`src/rtl/j1_dbus_uart_tx_if.sv`:
```
// J1 data bus: the master drives address, strobes and write data.
// Each responder returns read data on dat_i, which is zero while it is not answering.
interface if_dbus;
    logic [15:0] adr;
    logic        re;
    logic        we;
    logic [15:0] dat_o;
    logic [15:0] dat_i;

    modport master (output adr, output re, output we, output dat_o, input dat_i);
    modport slave  (input adr, input re, input we, input dat_o, output dat_i);
endinterface

```
`src/rtl/j1_dbus_uart_tx.sv`:
```
// Memory-mapped 8N1 UART transmitter on the J1 data bus.
// A transmit FIFO feeds a serializer that runs at BAUDDIV+1 clocks per bit.
module j1_dbus_uart_tx #(
    parameter logic [15:0] BASE_ADR   = 16'h3800,
    parameter int          FIFO_DEPTH = 16,
    parameter logic [15:0] BAUD_RST   = 16'd433
) (
    input  logic  clk,
    input  logic  reset,
    if_dbus.slave dbus,
    output logic  txd,
    output logic  irq
);

    localparam int AW = (FIFO_DEPTH > 1) ? $clog2(FIFO_DEPTH) : 1;
    localparam int CW = AW + 1;

    typedef enum logic [1:0] {IDLE, START, DATA, STOP} state_t;

    state_t          r_state;
    logic [15:0]     r_baud;
    logic [15:0]     r_bitCnt;
    logic [2:0]      r_bitIdx;
    logic [7:0]      r_shift;
    logic            r_txd;
    logic            r_irq;
    logic            r_overflow;
    logic [15:0]     r_datI;
    logic [7:0]      r_mem [FIFO_DEPTH];
    logic [AW-1:0]   r_wrPtr;
    logic [AW-1:0]   r_rdPtr;
    logic [CW-1:0]   r_count;

    logic            w_hit;
    logic            w_rd;
    logic            w_wr;
    logic            w_empty;
    logic            w_full;
    logic            w_bitEnd;
    logic            w_pop;
    logic            w_wrTx;
    logic            w_push;
    logic            w_drop;
    logic [15:0]     w_status;
    logic [15:0]     w_rdVal;

    assign w_hit    = (dbus.adr[15:2] == BASE_ADR[15:2]);
    assign w_rd     = dbus.re && w_hit;
    assign w_wr     = dbus.we && w_hit;
    assign w_empty  = (r_count == '0);
    assign w_full   = (r_count == CW'(FIFO_DEPTH));
    assign w_bitEnd = (r_bitCnt == 16'd0);

    // The serializer pops either from idle or at the end of a stop bit for back-to-back frames.
    assign w_pop    = !w_empty && ((r_state == IDLE) || ((r_state == STOP) && w_bitEnd));
    assign w_wrTx   = w_wr && (dbus.adr[1:0] == 2'd0);
    assign w_push   = w_wrTx && (!w_full || w_pop);
    assign w_drop   = w_wrTx && !w_push;

    assign w_status = {1'b0, 7'(r_count), 4'b0000, r_overflow, w_empty, w_full, (r_state != IDLE)};

    always_comb begin
        w_rdVal = 16'h0000;
        case (dbus.adr[1:0])
            2'd1:    w_rdVal = w_status;
            2'd2:    w_rdVal = r_baud;
            default: w_rdVal = 16'h0000;
        endcase
    end

    // Register file and read port; dat_i only carries data in the cycle after a hitting read.
    always_ff @(posedge clk or posedge reset) begin
        if (reset) begin
            r_baud     <= BAUD_RST;
            r_datI     <= 16'h0000;
            r_overflow <= 1'b0;
        end else begin
            if (w_wr && (dbus.adr[1:0] == 2'd2)) begin
                r_baud <= dbus.dat_o;
            end
            r_datI <= w_rd ? w_rdVal : 16'h0000;
            if (w_drop) begin
                r_overflow <= 1'b1;
            end else if (w_rd && (dbus.adr[1:0] == 2'd1)) begin
                r_overflow <= 1'b0;
            end
        end
    end

    always_ff @(posedge clk) begin
        if (w_push) begin
            r_mem[r_wrPtr] <= dbus.dat_o[7:0];
        end
    end

    // Pointers wrap naturally because the depth is a power of two.
    always_ff @(posedge clk or posedge reset) begin
        if (reset) begin
            r_wrPtr <= '0;
            r_rdPtr <= '0;
            r_count <= '0;
        end else begin
            if (w_push) begin
                r_wrPtr <= r_wrPtr + 1'b1;
            end
            if (w_pop) begin
                r_rdPtr <= r_rdPtr + 1'b1;
            end
            case ({w_push, w_pop})
                2'b10:   r_count <= r_count + 1'b1;
                2'b01:   r_count <= r_count - 1'b1;
                default: r_count <= r_count;
            endcase
        end
    end

    // Bit counter reloads from r_baud only at bit boundaries, so divider writes never disturb a bit.
    always_ff @(posedge clk or posedge reset) begin
        if (reset) begin
            r_state  <= IDLE;
            r_bitCnt <= 16'd0;
            r_bitIdx <= 3'd0;
            r_shift  <= 8'h00;
            r_txd    <= 1'b1;
        end else begin
            case (r_state)
                IDLE: begin
                    r_txd <= 1'b1;
                    if (w_pop) begin
                        r_shift  <= r_mem[r_rdPtr];
                        r_bitCnt <= r_baud;
                        r_txd    <= 1'b0;
                        r_state  <= START;
                    end
                end
                START: begin
                    if (w_bitEnd) begin
                        r_bitCnt <= r_baud;
                        r_bitIdx <= 3'd0;
                        r_txd    <= r_shift[0];
                        r_state  <= DATA;
                    end else begin
                        r_bitCnt <= r_bitCnt - 16'd1;
                    end
                end
                DATA: begin
                    if (w_bitEnd) begin
                        r_bitCnt <= r_baud;
                        if (r_bitIdx == 3'd7) begin
                            r_txd   <= 1'b1;
                            r_state <= STOP;
                        end else begin
                            r_shift  <= r_shift >> 1;
                            r_txd    <= r_shift[1];
                            r_bitIdx <= r_bitIdx + 3'd1;
                        end
                    end else begin
                        r_bitCnt <= r_bitCnt - 16'd1;
                    end
                end
                STOP: begin
                    if (w_bitEnd) begin
                        if (w_pop) begin
                            r_shift  <= r_mem[r_rdPtr];
                            r_bitCnt <= r_baud;
                            r_txd    <= 1'b0;
                            r_state  <= START;
                        end else begin
                            r_txd   <= 1'b1;
                            r_state <= IDLE;
                        end
                    end else begin
                        r_bitCnt <= r_bitCnt - 16'd1;
                    end
                end
                default: begin
                    r_txd   <= 1'b1;
                    r_state <= IDLE;
                end
            endcase
        end
    end

    always_ff @(posedge clk or posedge reset) begin
        if (reset) begin
            r_irq <= 1'b1;
        end else begin
            r_irq <= w_empty && (r_state == IDLE);
        end
    end

    assign dbus.dat_i = r_datI;
    assign txd        = r_txd;
    assign irq        = r_irq;

endmodule

```
`src/flat_wrapper.sv`:
```
// flat-port wrapper written by rule: the top's interface ports become plain ports
module j1_dbus_uart_tx_flat 
#(
    parameter logic [15:0] BASE_ADR   = 16'h3800,
    parameter int          FIFO_DEPTH = 16,
    parameter logic [15:0] BAUD_RST   = 16'd433
)
  (clk, reset, txd, irq, dbus_adr, dbus_re, dbus_we, dbus_dat_o, dbus_dat_i);
  if_dbus dbus_i ();
  input  logic clk;
  input  logic reset;
  output logic txd;
  output logic irq;
  input wire logic [$bits(dbus_i.adr)-1:0] dbus_adr;
  input wire logic [$bits(dbus_i.re)-1:0] dbus_re;
  input wire logic [$bits(dbus_i.we)-1:0] dbus_we;
  input wire logic [$bits(dbus_i.dat_o)-1:0] dbus_dat_o;
  output wire logic [$bits(dbus_i.dat_i)-1:0] dbus_dat_i;
  assign dbus_i.adr = dbus_adr;
  assign dbus_i.re = dbus_re;
  assign dbus_i.we = dbus_we;
  assign dbus_i.dat_o = dbus_dat_o;
  assign dbus_dat_i = dbus_i.dat_i;
  j1_dbus_uart_tx #(.BASE_ADR(BASE_ADR), .FIFO_DEPTH(FIFO_DEPTH), .BAUD_RST(BAUD_RST)) u_core (.clk(clk), .reset(reset), .dbus(dbus_i), .txd(txd), .irq(irq));
endmodule
```
`config.mk`:
```
export PLATFORM = asap7
export DESIGN_NAME = j1_dbus_uart_tx_flat
export DESIGN_NICKNAME = d
export VERILOG_FILES = /design/src/rtl/j1_dbus_uart_tx_if.sv /design/src/rtl/j1_dbus_uart_tx.sv /design/src/flat_wrapper.sv
export SDC_FILE = /design/constraint.sdc
export NUM_CORES = 1
export LEC_CHECK = 0
export ABC_CLOCK_PERIOD_IN_PS = 431
export BUFFER_PORTS_ARGS = -buffer_cell BUFx2_ASAP7_75t_R
export CORE_MARGIN = 2
export CORE_UTILIZATION = 55
export CORNER = BC
export DETAILED_ROUTE_END_ITERATION = 10
export GPL_TIMING_DRIVEN = 0
export PLACE_DENSITY = 0.78
export SYNTH_ARGS = -nofsm -noshare
export SYNTH_HDL_FRONTEND = slang
export SYNTH_SLANG_ARGS = --single-unit
```
`constraint.sdc`:
```
# times in ps, capacitances in fF
create_clock -name clk -period 431 [get_ports clk]
set_input_delay 64.65 -clock clk [delete_from_list [all_inputs] [get_ports clk]]
set_output_delay 64.65 -clock clk [all_outputs]
set_load 2 [all_outputs]
```
# After elaboration in Yosys (flattened, before gate mapping)
# Memories as Yosys holds them, arrays and structs flattened.
# Cells that the tools add are included.
# W data, S select, Z words.
# word_totals
ff_bits,77
ramBits,128
input_bits,36
elab_cells,97
mem_count,1
# memory_table
memory,depth,width,rd,rd_ports_with_merged_regs,wr,line,rtl
u_core.r_mem,16,8,1,0,1,j1_dbus_uart_tx.sv:29,logic [7:0] r_mem [FIFO_DEPTH];
# classes
add_sub_neg,6
n_eq_ne,16
n_mux,33
reduce_logical,29
# op_table
operator,n
$mux W16,4
$pmux W16 S3,1
$mux W8,4
$pmux W16 S2,1
$pmux W8 S3,1
$logic_not A16 Y1,1
$sub A16 B1 Y16 const B,1
$eq A14 B12 Y1 const B,1
$logic_and A1 B1 Y1,10
$mux W1,10
$mux W2,5
$ne A2 B1 Y1 const B,5
$pmux W5 S2,1
$mux W3,3
$add A4 B1 Y4 const B,2
$eq A2 B2 Y1 const B,4
$pmux W2 S4,1
$reduce_and A4 Y1,2
$reduce_bool A2 Y1,4
$eq A2 B1 Y1 const B,3
$pmux W3 S2,1
$add A5 B1 Y5 const B,1
$eq A5 B5 Y1 const B,1
$logic_not A5 Y1,1
12 further kinds,16

# Longest topological paths before layout
# Gate-level depths: netlist of run 1.
# depth
word_depth,9
depth_mapped,13

# Least setup slack after synthesis of run 1
# Ideal clock, no wire load.
# synth_timing
path_type,input to register
from,input port dbus_adr[8]
to,register u_core.r_count[3]
t_arrival_ps,340.6
setup_slack_ps,75.7
stages,13
path_buffers,1
cell_sequence,OR4x1 > OR4x1 > OR5x1 > BUFx2 > NAND2x1 > INVx1 > FAx1 > INVx1 > FAx1 > INVx1 > AND4x1 > AO21x1 > XNOR2x2
# synth_via
elab_chain_cells,6
elab_cells_between_ends,8
cone_classes,eq/ne: 3; mux: 1; reduce/logical: 4
# synth_rtl
item,line,rtl
from (decl),flat_wrapper.sv:14,input wire logic [$bits(dbus_i.adr)-1:0] dbus_adr;
$eq A14 B12 Y1 *,j1_dbus_uart_tx.sv:47,assign w_hit = (dbus.adr[15:2] == BASE_ADR[15:2]);
$logic_and A1 B1 Y1 *,j1_dbus_uart_tx.sv:49,assign w_wr = dbus.we && w_hit;
$logic_and A1 B1 Y1 *,j1_dbus_uart_tx.sv:56,assign w_wrTx = w_wr && (dbus.adr[1:0] == 2'd0);
$logic_and A1 B1 Y1 *,j1_dbus_uart_tx.sv:57,assign w_push = w_wrTx && (!w_full || w_pop);
$eq A2 B1 Y1 / $eq A2 B2 Y1 (equally long branches),j1_dbus_uart_tx.sv:109,"case ({w_push, w_pop})"
$pmux W5 S2 / $reduce_bool A2 Y1 (equally long branches),-,
to (signal assigned),j1_dbus_uart_tx.sv:110,2'b10: r_count <= r_count + 1'b1;
to (signal assigned),j1_dbus_uart_tx.sv:111,2'b01: r_count <= r_count - 1'b1;
to (signal assigned),j1_dbus_uart_tx.sv:112,default: r_count <= r_count;
to (decl),j1_dbus_uart_tx.sv:32,logic [CW-1:0] r_count;
# Every way passes the cells marked *; elsewhere a longest branch is shown, timed or not.
# A chain may end at the register's enable or synchronous reset.

# Worst setup path after layout of run 1
# layout_timing
from,register u_core.r_bitCnt[0]
to,register u_core.r_count[3]
# layout_via
elab_chain_cells,8
elab_cells_between_ends,10
cone_classes,eq/ne: 2; mux: 1; reduce/logical: 7
# layout_rtl
item,line,rtl
from (decl),j1_dbus_uart_tx.sv:22,logic [15:0] r_bitCnt;
from (signal assigned),j1_dbus_uart_tx.sv:131,r_bitCnt <= r_baud;
from (signal assigned),j1_dbus_uart_tx.sv:138,r_bitCnt <= r_baud;
from (signal assigned),j1_dbus_uart_tx.sv:143,r_bitCnt <= r_bitCnt - 16'd1;
$logic_not A16 Y1 *,j1_dbus_uart_tx.sv:52,assign w_bitEnd = (r_bitCnt == 16'd0);
$logic_and A1 B1 Y1 *,j1_dbus_uart_tx.sv:55,assign w_pop = !w_empty && ((r_state == IDLE) || ((r_state == STOP) && w_bitEnd));
$logic_or A1 B1 Y1 *,j1_dbus_uart_tx.sv:55,
$logic_and A1 B1 Y1 *,j1_dbus_uart_tx.sv:55,
$logic_or A1 B1 Y1,j1_dbus_uart_tx.sv:57,
$logic_and A1 B1 Y1,j1_dbus_uart_tx.sv:57,
$eq A2 B1 Y1 / $eq A2 B2 Y1 (equally long branches),j1_dbus_uart_tx.sv:109,
$pmux W5 S2 / $reduce_bool A2 Y1 (equally long branches),-,
# Marked as above.

==> metrics.md, run 1 <==
| Metric | Value |
|---|---|
| Max incr delay on CP | `59 ps` |
| IO buf count | `53` |
| Setup violators final | `0` |
| Min-delay src | `dbus_dat_o[13]` |
| Post-DR wirelength/cell | `2.24 um` |
| Hold crit path type | `in2reg` |
| Post-placement cell area | `164 sq um` |
| CP max-delay cell | `DFFASRHQNx1` |
| Total Routing Usage GR | `8.92%` |
| Via Count | `10,500` |
| Ant diodes | `0` |
| Worst vdd ir | `5.21 mV` |
| Main flop type after synthesis | `DFFHQNx1` |
| Post-layout nets | `1,329` |
| Post-route ant nets | `0` |
| Cell mode on critical path | `INVx1` |
| Synth area leader | `DFFHQNx1` |
| Status | `finished, final reports clean` |
| PD cells | `7500 nW/um^2` |
| Clock share of power | `46.4%` |
| Min-Delay Endpoint | `u_core.r_baud[13]` |
| DIE AREA | `427 sq um` |
| Sequential area share after synthesis | `43.6%` |
| Yosys warnings | `1` |
| Bufs and invs on worst path | `3` |
| Die Y | `20.7 um` |
| Switch share | `22.2%` |
| Post-DP HPWL | `2.38 mm` |
| Maximum clock rate | `2910 MHz` |
| Count leader, synth | `NAND2x1` |
| Initial core utilization | `55.9%` |
| Share of cells above drive strength 1 | `30.9%` |
| Remaining Overflow, GRT | `0` |
| Largest net degree at the start of global routing | `37` |
| RSZ-0062 raised after global routing | `false` |
| Core area | `273 sq um` |
| Design Area, Final | `170 sq um` |
| Register share of total power | `50.7%` |
| Syn_area_per_cell | `0.135 sq um` |
| DR pass1 iterations | `4` |
| Layout area overhead | `11.4%` |
| Worst Skew | `5.65 ps` |
| Post-synth top area share | `24.5%` |
| R2R Setup Slk | `87 ps` |
| P_sw | `0.000283 W` |
| Int Power | `0.000991 W` |
| H-tree depth | `1` |
| Num ports | `54` |
| R2R depth | `12` |
| Setup CP Type | `reg2reg` |
| Maxcap violations | `0` |
| Synth area leaders | `DFFHQNx1 (24%), DFFASRHQNx1 (19%), NAND2x1 (9.5%)` |
| Arrival time worst endpoint | `401 ps` |
| Hold buffer count at CTS | `0` |
| Fin Hold WS | `5.22 ps` |
| # placed instances | `1,387` |
| Max-slew headroom | `75.7%` |
| Clock transition at path regs | `13 ps` |
| CP Capture Type | `register` |
| Worst Path Required | `488 ps` |
| CTS Buf Count | `24` |
| Post-CTS setup buffers | `0` |
| DRC | `0` |
| RR Endpoint | `u_core.r_count[3]` |
| Syn Std Cell Area | `153 sq um` |
| CTS tree | `built` |
| Crit path launch | `u_core.r_bitCnt[0]` |
| #FFs+latches synth | `205` |
| CP Depth | `12` |
| Distinct cell type count after synthesis | `39` |
| Die Wd | `20.7 um` |
| Pre-CTS setup slack | `40.8 ps` |
| Hold Vio Cnt, Final | `0` |
| Setup TNS | `0 ps` |
| CTS root buf | `BUFx4` |
| P_leak | `114 nW` |
| Clock sinks | `205` |
| 1st-iter DRT viols | `277` |
| Leading cell types by count after synthesis | `NAND2x1 (165), INVx1 (129), DFFHQNx1 (128)` |
| Finished Layout Cells | `1,431` |
| Reg-to-Reg Start | `u_core.r_bitCnt[0]` |
| Delay-heaviest family, CP | `simple AND/OR/NAND/NOR gates` |
| CTS Buffer Depth | `3` |
| Cell Rows | `61` |
| Tcrit/Tclk final | `79.7%` |
| Routability cong. | `0.593` |
| Cell depth of the worst min-delay path | `2` |
| Global-route wire length before repair | `5.04 mm` |
| Logic pwr share | `2.9%` |
| Total wire length | `3.20 mm` |
| Final max-slew violation count | `0` |
| Synth Instances | `1,134` |
| Crit path max fanout | `8` |
| Final worst slack | `87.5 ps` |
| CP startpoint kind | `register` |
| Vias in the first global route | `9,496` |
| CP cell instances | `AND5x2 > AND5x1 > OA21x2 > NAND2x1 > INVx1 > FAx1 > INVx1 > FAx1 > INVx1 > AND4x1 > AO21x1 > XNOR2x2` |
| FILL cells | `1,458` |
| Worst-Skew Late Latency | `73 ps` |
| Post_cts resized | `0` |
| Ys async rst share | `37.6%` |
| Slew at the pin closest to its max-slew limit | `77.8 ps` |
| Final min period | `344 ps` |
| DR vias/cell | `7.36` |
==> sequential cells by signal, summed over array words and instances (netlist names) <==
| register | count |
|---|---|
| u_core.irq | 1 |
| u_core.r_bitIdx | 3 |
| u_core.r_count | 5 |
| u_core.dbus.dat_i | 16 |
| u_core.r_state | 2 |
| u_core.r_shift | 8 |
| u_core.r_rdPtr | 4 |
| u_core.r_overflow | 1 |
| u_core.r_baud | 16 |
| u_core.r_mem | 128 |
| u_core.r_wrPtr | 4 |
| u_core.r_bitCnt | 16 |
| u_core.txd | 1 |
==> cell families after synthesis <==
family	share of synthesized area, %
buffers and inverters	8.88
and+or+nand+nor	23.1
AOI/OAI and AO/OA	22.2
other	0.0287
xor gates and xnor gates	1.89
adders and majority gates	0.268
DFF	43.6
==> power by group through the flow <==
stage	sequential, W	combinational [W]	clock, W
3_5_place_dp	0.000666	0.0000371	0
4_1_cts	0.000646	0.0000372	0.000593
6_report	0.000646	0.0000374	0.000591
5_1_grt	0.000645	0.0000396	0.000618
2_1_floorplan	0.000667	0.0000196	0
3_3_place_gp	0.000667	0.0000342	0
==> worst max path at each step <==
stage,slack [ps],end
3_5_place_dp,41,u_core.r_count[3]
3_3_place_gp,46,u_core.r_count[3]
4_1_cts,91,u_core.r_count[3]
2_1_floorplan,76,u_core.r_count[3]
5_1_grt,80,u_core.r_count[3]
6_report,87,u_core.r_count[3]
==> cells in the final DEF (no fill, tap or decap), types with 7 or more instances in the layout <==
cell / instances
DFFHQNx1: 128
INVx1: 130
XOR2x2: 7
TIEHIx1: 77
XNOR2x2: 11
OR3x1: 49
OAI21x1: 15
OR2x2: 7
AND4x1: 7
NAND2x1: 165
AOI21x1: 17
OR5x1: 9
BUFx2: 122
AND2x2: 18
AND5x2: 7
BUFx8: 21
OA211x2: 69
AND3x1: 22
NOR2x1: 71
OAI22x1: 14
OR4x1: 9
DFFASRHQNx1: 77
BUFx3: 13
AO21x1: 86
OA21x2: 97
==> per-layer routing <==
metal / vias to the layer above / routed length [um] / GRT usage (%)
M4: 61 / 378 / 2.23
M7: - / 0 / 0
M6: 0 / 4 / 0
M2: 5842 / 1200 / 21.6
M1: 4035 / - / -
M5: 2 / 57 / 1.42
M3: 586 / 1560 / 18.1
==> final cells by class <==
| cell class | instances | area, sq um | share of cell area, % |
|---|---|---|---|
| plain buffers | 87 | 7.90 | 4.65 |
| clock buffers | 39 | 5.74 | 3.38 |
| clock inverters | 5 | 0.277 | 0.163 |
| inverters | 129 | 5.66 | 3.33 |
| multi-input cells | 712 | 72.4 | 42.6 |
| flip-flops and latches | 205 | 66.5 | 39.1 |
| well taps | 122 | 3.56 | 2.09 |
| tie cells | 77 | 3.37 | 1.98 |
| repair buffers | 55 | 4.51 | 2.65 |
==> through the flow <==
step / power (W) / util (%)
global route: 0.00130 / 62.3
floorplan: 0.000686 / -
CTS: 0.00128 / 62.3
detailed placement: 0.000703 / 60.0
global placement: 0.000702 / 59.8
finish: 0.00127 / 62.3
No activity file was read; power rests on OpenSTA's default activity.
==> run 2, diff against run 1 <==
ABC_CLOCK_PERIOD_IN_PS = 280   (was 431)
PLACE_DENSITY = 0.8   (was 0.78)
clock period = 280 ps   (was 431 ps; I/O delays follow)
==> run 2 against run 1 <==
The flow now finishes with violations (negative setup slack). Wire length rose by 3.0%. Die area did not move. Setup slack got worse by 93 ps. Final cell count rose by 4.7%. Cell area rose by 5.3%. Hold slack improved by 1.2 ps. Clock skew fell by 0.18 ps. Core utilization rose by 3.3 points. Combinational power rose by 79%. Critical endpoint unchanged. Largest power group unchanged.
==> metrics.md, run 2 (synthesis gave the netlist of run 1 again) <==
| Metric | Value |
|---|---|
| R2R Setup Slk | `-6 ps` |
| Clock sinks | `205` |
| Multi-input logic area | `74.5 sq um` |
| Clock transition at path regs | `12 ps` |
| CTS root buf | `BUFx4` |
| Num ports | `54` |
| Final max-slew violation count | `0` |
| CP startpoint kind | `register` |
| CTS Buffer Depth | `3` |
| Cell Rows | `61` |
| Initial core utilization | `55.9%` |
| Slew at the pin closest to its max-slew limit | `82.8 ps` |
| Arrival time worst endpoint | `344 ps` |
| Tcrit/Tclk final | `102%` |
| Total wire length | `3.30 mm` |
| Register area | `66.5 sq um` |
| H-tree depth | `1` |
| Final worst slack | `-5.81 ps` |
| Maximum clock rate | `3500 MHz` |
| Final min period | `286 ps` |
| Die Y | `20.7 um` |
| Failing checks | `negative setup slack` |
| Worst Path Required | `338 ps` |
| Post-layout nets | `1,400` |
| Min-delay src | `dbus_dat_o[7]` |
| Remaining Overflow, GRT | `0` |
| Crit path max fanout | `4` |
| Setup CP Type | `reg2reg` |
| Min-Delay Endpoint | `u_core.r_mem[4][7]` |
| Reg-to-Reg Start | `u_core.r_bitCnt[9]` |
| Core area | `273 sq um` |
| Setup violators final | `10` |
| Ant diodes | `0` |
| Hold Vio Cnt, Final | `0` |
| PD cells | `10,700 nW/um^2` |
| Fin Hold WS | `6.42 ps` |
| FILL cells | `1,352` |
| Worst-Skew Late Latency | `73 ps` |
| Worst vdd ir | `5.66 mV` |
| DIE AREA | `427 sq um` |
| Post-route ant nets | `0` |
| Layout area overhead | `17.3%` |
| Final Core Density | `65.6%` |
| Status | `finished with violations` |
| Hold crit path type | `in2reg` |
| Worst Skew | `5.47 ps` |
| P_leak | `128 nW` |
| Routability cong. | `0.589` |
| Vias in the first global route | `9,991` |
| RSZ-0062 raised after global routing | `true` |
| Max-slew headroom | `74.1%` |
| Largest net degree at the start of global routing | `33` |
| CTS tree | `built` |
| Max FFs per register | `128` |
| Via Count | `11,000` |
| Total Routing Usage GR | `9.01%` |
| Die Wd | `20.7 um` |
| 1st-iter DRT viols | `254` |
| Cell depth of the worst min-delay path | `3` |
| IO buf count | `53` |
| Most frequent cells in the layout | `BUFx2 (142), NAND2x1 (136), DFFHQNx1 (128), INVx1 (126), OA21x2 (97)` |
| CP Capture Type | `register` |
| Commonest non-fill, non-tap cell in the layout | `BUFx2` |
| R2R depth | `12` |
| RR Endpoint | `u_core.r_count[3]` |
| DR vias/cell | `7.36` |
| Share of cells above drive strength 1 | `36.8%` |
| Post-DR wirelength/cell | `2.20 um` |
| DRC | `0` |
| Global-route wire length before repair | `5.08 mm` |
| Top reg by flops | `u_core.r_mem` |
| CTS Buf Count | `24` |
| Post-DP HPWL | `2.33 mm` |
| DR pass1 iterations | `4` |
| Maxcap violations | `0` |
-- run 2: cell count changes in the layout (fill, tap and decap cells not counted), moves of 4 or more --
cell     change
BUFx12f      +6
BUFx2       +20
BUFx6f       +8
BUFx3       +33
NAND2x2     +29
INVx1        -4
NAND2x1     -29
BUFx4        +5
-- run 2: metal layers --
layer	global-route usage [%]	up-vias	part of all wire [%]	wire length, um
M1	-	4173	-	-
M2	20.1	6039	34	1110
M3	19.5	707	52	1720
M4	2.15	102	11	377
M5	1.82	2	2.9	95
M6	0	0	0	0
M7	0	-	0	0
-- run 2: power by group --
group          switching [W]  internal, W
logic              0.0000426    0.0000243
clock network       0.000386     0.000464
registers        0.000000502     0.000993
total               0.000430      0.00148
-- run 2: how the worst max path moves through the flow --
stage,from,endpoint,cells past startpoint
6_report,u_core.r_bitCnt[9],u_core.r_count[3],12
5_1_grt,u_core.r_bitCnt[14],u_core.r_count[3],12
4_1_cts,u_core.r_bitCnt[11],u_core.r_count[3],12
3_5_place_dp,dbus_adr[14],u_core.r_count[3],14
3_3_place_gp,dbus_adr[14],u_core.r_count[3],14
2_1_floorplan,dbus_adr[14],u_core.r_count[3],13
-- run 2: area by class of cell --
class | instances | area share, %
well taps | 122 | 1.99
flip-flops and latches | 205 | 37.2
inverters | 129 | 3.19
clock buffers | 39 | 3.01
repair buffers | 132 | 6.76
clock inverters | 1 | 0.0244
plain buffers | 81 | 4.34
tie cells | 77 | 1.88
multi-input cells | 712 | 41.6
-- run 2: stage by stage --
step	instances	setup TNS [ps]	cell area (sq um)	worst slack (ps)	total power [W]
6_report	1498	-17.3	179	-5.81	0.00191
2_1_floorplan	1210	-30.5	156	-24.3	0.00106
4_1_cts	1492	-9.94	176	-9.94	0.00191
3_3_place_gp	1385	-907	163	-49.6	0.00108
3_5_place_dp	1387	-756	164	-52.9	0.00108
5_1_grt	1498	-167	179	-12.7	0.00195
-- run 2: worst max-delay path: stages (launching register included) --
cell,delay (ps)
DFFASRHQNx1,45
AND5x2,36
AND5x2,34
OA21x2,22
NAND2x2,9
INVx3,8
FAx1,16
INVx1,17
FAx1,18
INVx1,9
AND4x1,20
AO21x1,13
XNOR2x2,21
-- run 2: repair_timing --
item / CTS / global route
pin swaps: 9 / 9
cloned: 1 / 5
hold endpoints to repair: 86 / 0
setup buffers: 39 / 6
gates resized for setup: 14 / 39
setup endpoints to repair: 84 / 54
hold buffers: 26 / 0
==> run 3, diff against run 2 <==
CAP_MARGIN = 15   (was unset)
CELL_PAD_IN_SITES_DETAIL_PLACEMENT = 1   (was unset)
CELL_PAD_IN_SITES_GLOBAL_PLACEMENT = 2   (was unset)
CORE_UTILIZATION = 35   (was 55)
PLACE_DENSITY = 0.76   (was 0.8)
==> run 3 against run 2 <==
The run still ends with negative setup slack unresolved. Sequential share of layout area is 0.42 points lower. Sequential power hardly changed. Via count is 1.2% lower. Total power is 6.8% higher. Hold slack worse by 2.0 ps. Clock skew is 0.38 ps higher. Final cell count is 3.0% higher. Critical path type unchanged. Core utilization is 23 points lower. Clock power is 15% higher. Maximum frequency is 0.58% lower. Die area is 45% higher. Critical endpoint is now u_core.r_mem[9][5]. Sequential cell count stayed put.
==> metrics.md, run 3 (synthesis gave the netlist of run 1 again) <==
| Metric | Value |
|---|---|
| Total Routing Usage GR | `7.13%` |
| Top reg by flops | `u_core.r_mem` |
| H-tree depth | `1` |
| Tcrit/Tclk final | `103%` |
| Global-route wire length before repair | `5.63 mm` |
| M4 routed wirelength | `232 um` |
| Clock sinks | `205` |
| CP Capture Type | `register` |
| DR vias/cell | `7.06` |
| M2 wire length | `1.66 mm` |
| Slew at the pin closest to its max-slew limit | `115 ps` |
| GRT M3 Usage | `14.1%` |
| Post-layout nets | `1,411` |
| CTS tree | `built` |
| CTS root buf | `BUFx4` |
| Maximum clock rate | `3480 MHz` |
| Post-route ant nets | `0` |
| Int Power | `0.00158 W` |
| CTS Buf Count | `26` |
| P_leak | `127 nW` |
| RSZ-0062 raised after global routing | `true` |
| Commonest non-fill, non-tap cell in the layout | `BUFx2` |
| Largest net degree at the start of global routing | `34` |
| Initial core utilization | `35.8%` |
| Die Y | `24.9 um` |
| Maxcap violations | `0` |
| Vias in the first global route | `10,000` |
| # placed instances | `1,417` |
| Worst vdd ir | `4.91 mV` |
| Most frequent cells in the layout | `BUFx2 (149), NAND2x1 (138), DFFHQNx1 (128), INVx1 (126), OA21x2 (97)` |
| Delay-heaviest family, CP | `simple AND/OR/NAND/NOR gates` |
| Worst-Skew Late Latency | `75 ps` |
| Post-DR wirelength/cell | `2.42 um` |
| PD cells | `11,300 nW/um^2` |
| Register share of total power | `48.7%` |
| DRC | `0` |
| Layout area overhead | `18.7%` |
| Crit path max fanout | `5` |
| Max FFs per register | `128` |
| Failing checks | `negative setup slack` |
| Hold Vio Cnt, Final | `0` |
| Final min period | `287 ps` |
| Post-DP HPWL | `2.73 mm` |
| M4 Usage GRT | `1.58%` |
| Clock transition at path regs | `13 ps` |
| Clock share of power | `47.8%` |
| Worst Skew | `5.86 ps` |
| Global routing usage on M2 | `17.7%` |
| Setup CP Type | `reg2reg` |
| Bufs and invs on worst path | `4` |
| Cell mode on critical path | `BUFx6f` |
| Fin Hold WS | `4.38 ps` |
| Die Wd | `24.9 um` |
| Share of cells above drive strength 1 | `37.4%` |
| 1st-iter DRT viols | `158` |
| Status | `finished with violations` |
| IO buf count | `53` |
| Core area | `427 sq um` |
| Ant diodes | `0` |
| Finished Layout Cells | `1,543` |
| CP startpoint kind | `register` |
| Worst Path Required | `345 ps` |
| DR pass1 iterations | `4` |
| CTS Buffer Depth | `3` |
| Total wire length | `3.74 mm` |
| DIE AREA | `619 sq um` |
| Hold crit path type | `in2reg` |
| Remaining Overflow, GRT | `0` |
| Arrival time worst endpoint | `352 ps` |
| Cell Rows | `76` |
| Setup violators final | `13` |
| Num ports | `54` |
| Grt peak-use layer | `M2` |
| CP cell instances | `AND5x2 > AND5x2 > BUFx6f > AOI211x1 > BUFx6f > OR5x1 > BUFx6f > BUFx12f > NAND2x2 > OA21x2` |
| CP max-delay cell | `DFFASRHQNx1` |
| Final max-slew violation count | `0` |
| Logic pwr share | `3.5%` |
| Routed M3 length | `1.77 mm` |
| Via Count | `10,900` |
| Max incr delay on CP | `50 ps` |
| Routability cong. | `0.554` |
| Switch share | `22.8%` |
| P_sw | `0.000466 W` |
| Final worst slack | `-7.47 ps` |
| Max-slew headroom | `64.2%` |
-- run 3: cell count changes in the layout (fill, tap and decap cells not counted), moves of 2 or more --
cell,before,now
BUFx4f,6,11
NAND2x2,29,27
BUFx12f,10,5
BUFx4,10,8
BUFx6f,14,20
BUFx3,46,42
BUFx5,0,2
INVx3,1,4
NAND2x1,136,138
BUFx2,142,149
-- run 3: power groups by stage --
stage	clock (W)	sequential, W	combinational [W]
after floorplan	0	0.00103	0.0000301
after global placement	0	0.00103	0.0000541
after detailed placement	0	0.00102	0.0000585
after CTS	0.000994	0.000993	0.0000712
after global routing	0.00103	0.000992	0.0000766
final	0.000976	0.000994	0.0000721
-- run 3: area by class of cell --
type / count / area (sq um)
buffer: 76 / 7.32
clock buffer: 41 / 6.18
clock inverter: 5 / 0.321
fill: 2650 / 246
inverter: 129 / 5.72
multi-input combinational: 712 / 74.5
sequential: 205 / 66.5
tap: 152 / 4.43
tie: 77 / 3.37
timing repair buffer: 146 / 12.7
-- run 3: final timing paths --
path                                          start             endpoint  slack (ps)  cells after the start
worst min-delay path                 dbus_dat_o[15]    u_core.r_baud[15]           4                      4
max in group asynchronous                     reset     u_core.r_baud[7]         191                      5
worst max-delay path             u_core.r_bitCnt[0]   u_core.r_mem[9][5]          -7                     10
worst max register to register   u_core.r_bitCnt[0]   u_core.r_mem[9][5]          -7                     10
min in group asynchronous                     reset    u_core.r_shift[3]           6                      4
worst min register to register  u_core.r_bitCnt[15]  u_core.r_bitCnt[15]          40                      1
-- run 3: worst register-to-register path, delay by kind of cell, from the launching register on --
| kind | cells | stage delay (ps) |
|---|---|---|
| compound gates | 2 | 40 |
| buf+inv | 4 | 76 |
| flops | 1 | 50 |
| simple gates | 4 | 114 |
-- run 3: metrics by stage --
step	TNS (ps)	power [W]	instance area (sq um)	setup WS [ps]	utilization, %
after floorplan	-30.5	0.00106	156	-24.3	-
after global placement	-1989	0.00108	164	-57.3	38.5
after CTS	-10.1	0.00206	178	-10.1	41.7
after detailed placement	-1459	0.00108	165	-58.5	38.7
final	-51.3	0.00204	181	-7.47	42.4
after global routing	-191	0.00210	181	-15.2	42.4
-- run 3: what timing repair did --
action	CTS	global route
hold endpoints to repair	86	5
cloned	2	3
setup endpoints to repair	125	58
pin swaps	10	13
gates resized for setup	12	40
hold buffers	37	4
setup buffers	34	11
-- run 3: routing by layer --
layer	up-vias	part of all wire, %
M1	4199	-
M2	6294	44
M3	332	47
M4	64	6.2
M5	0	2.0
M6	0	0
M7	-	0
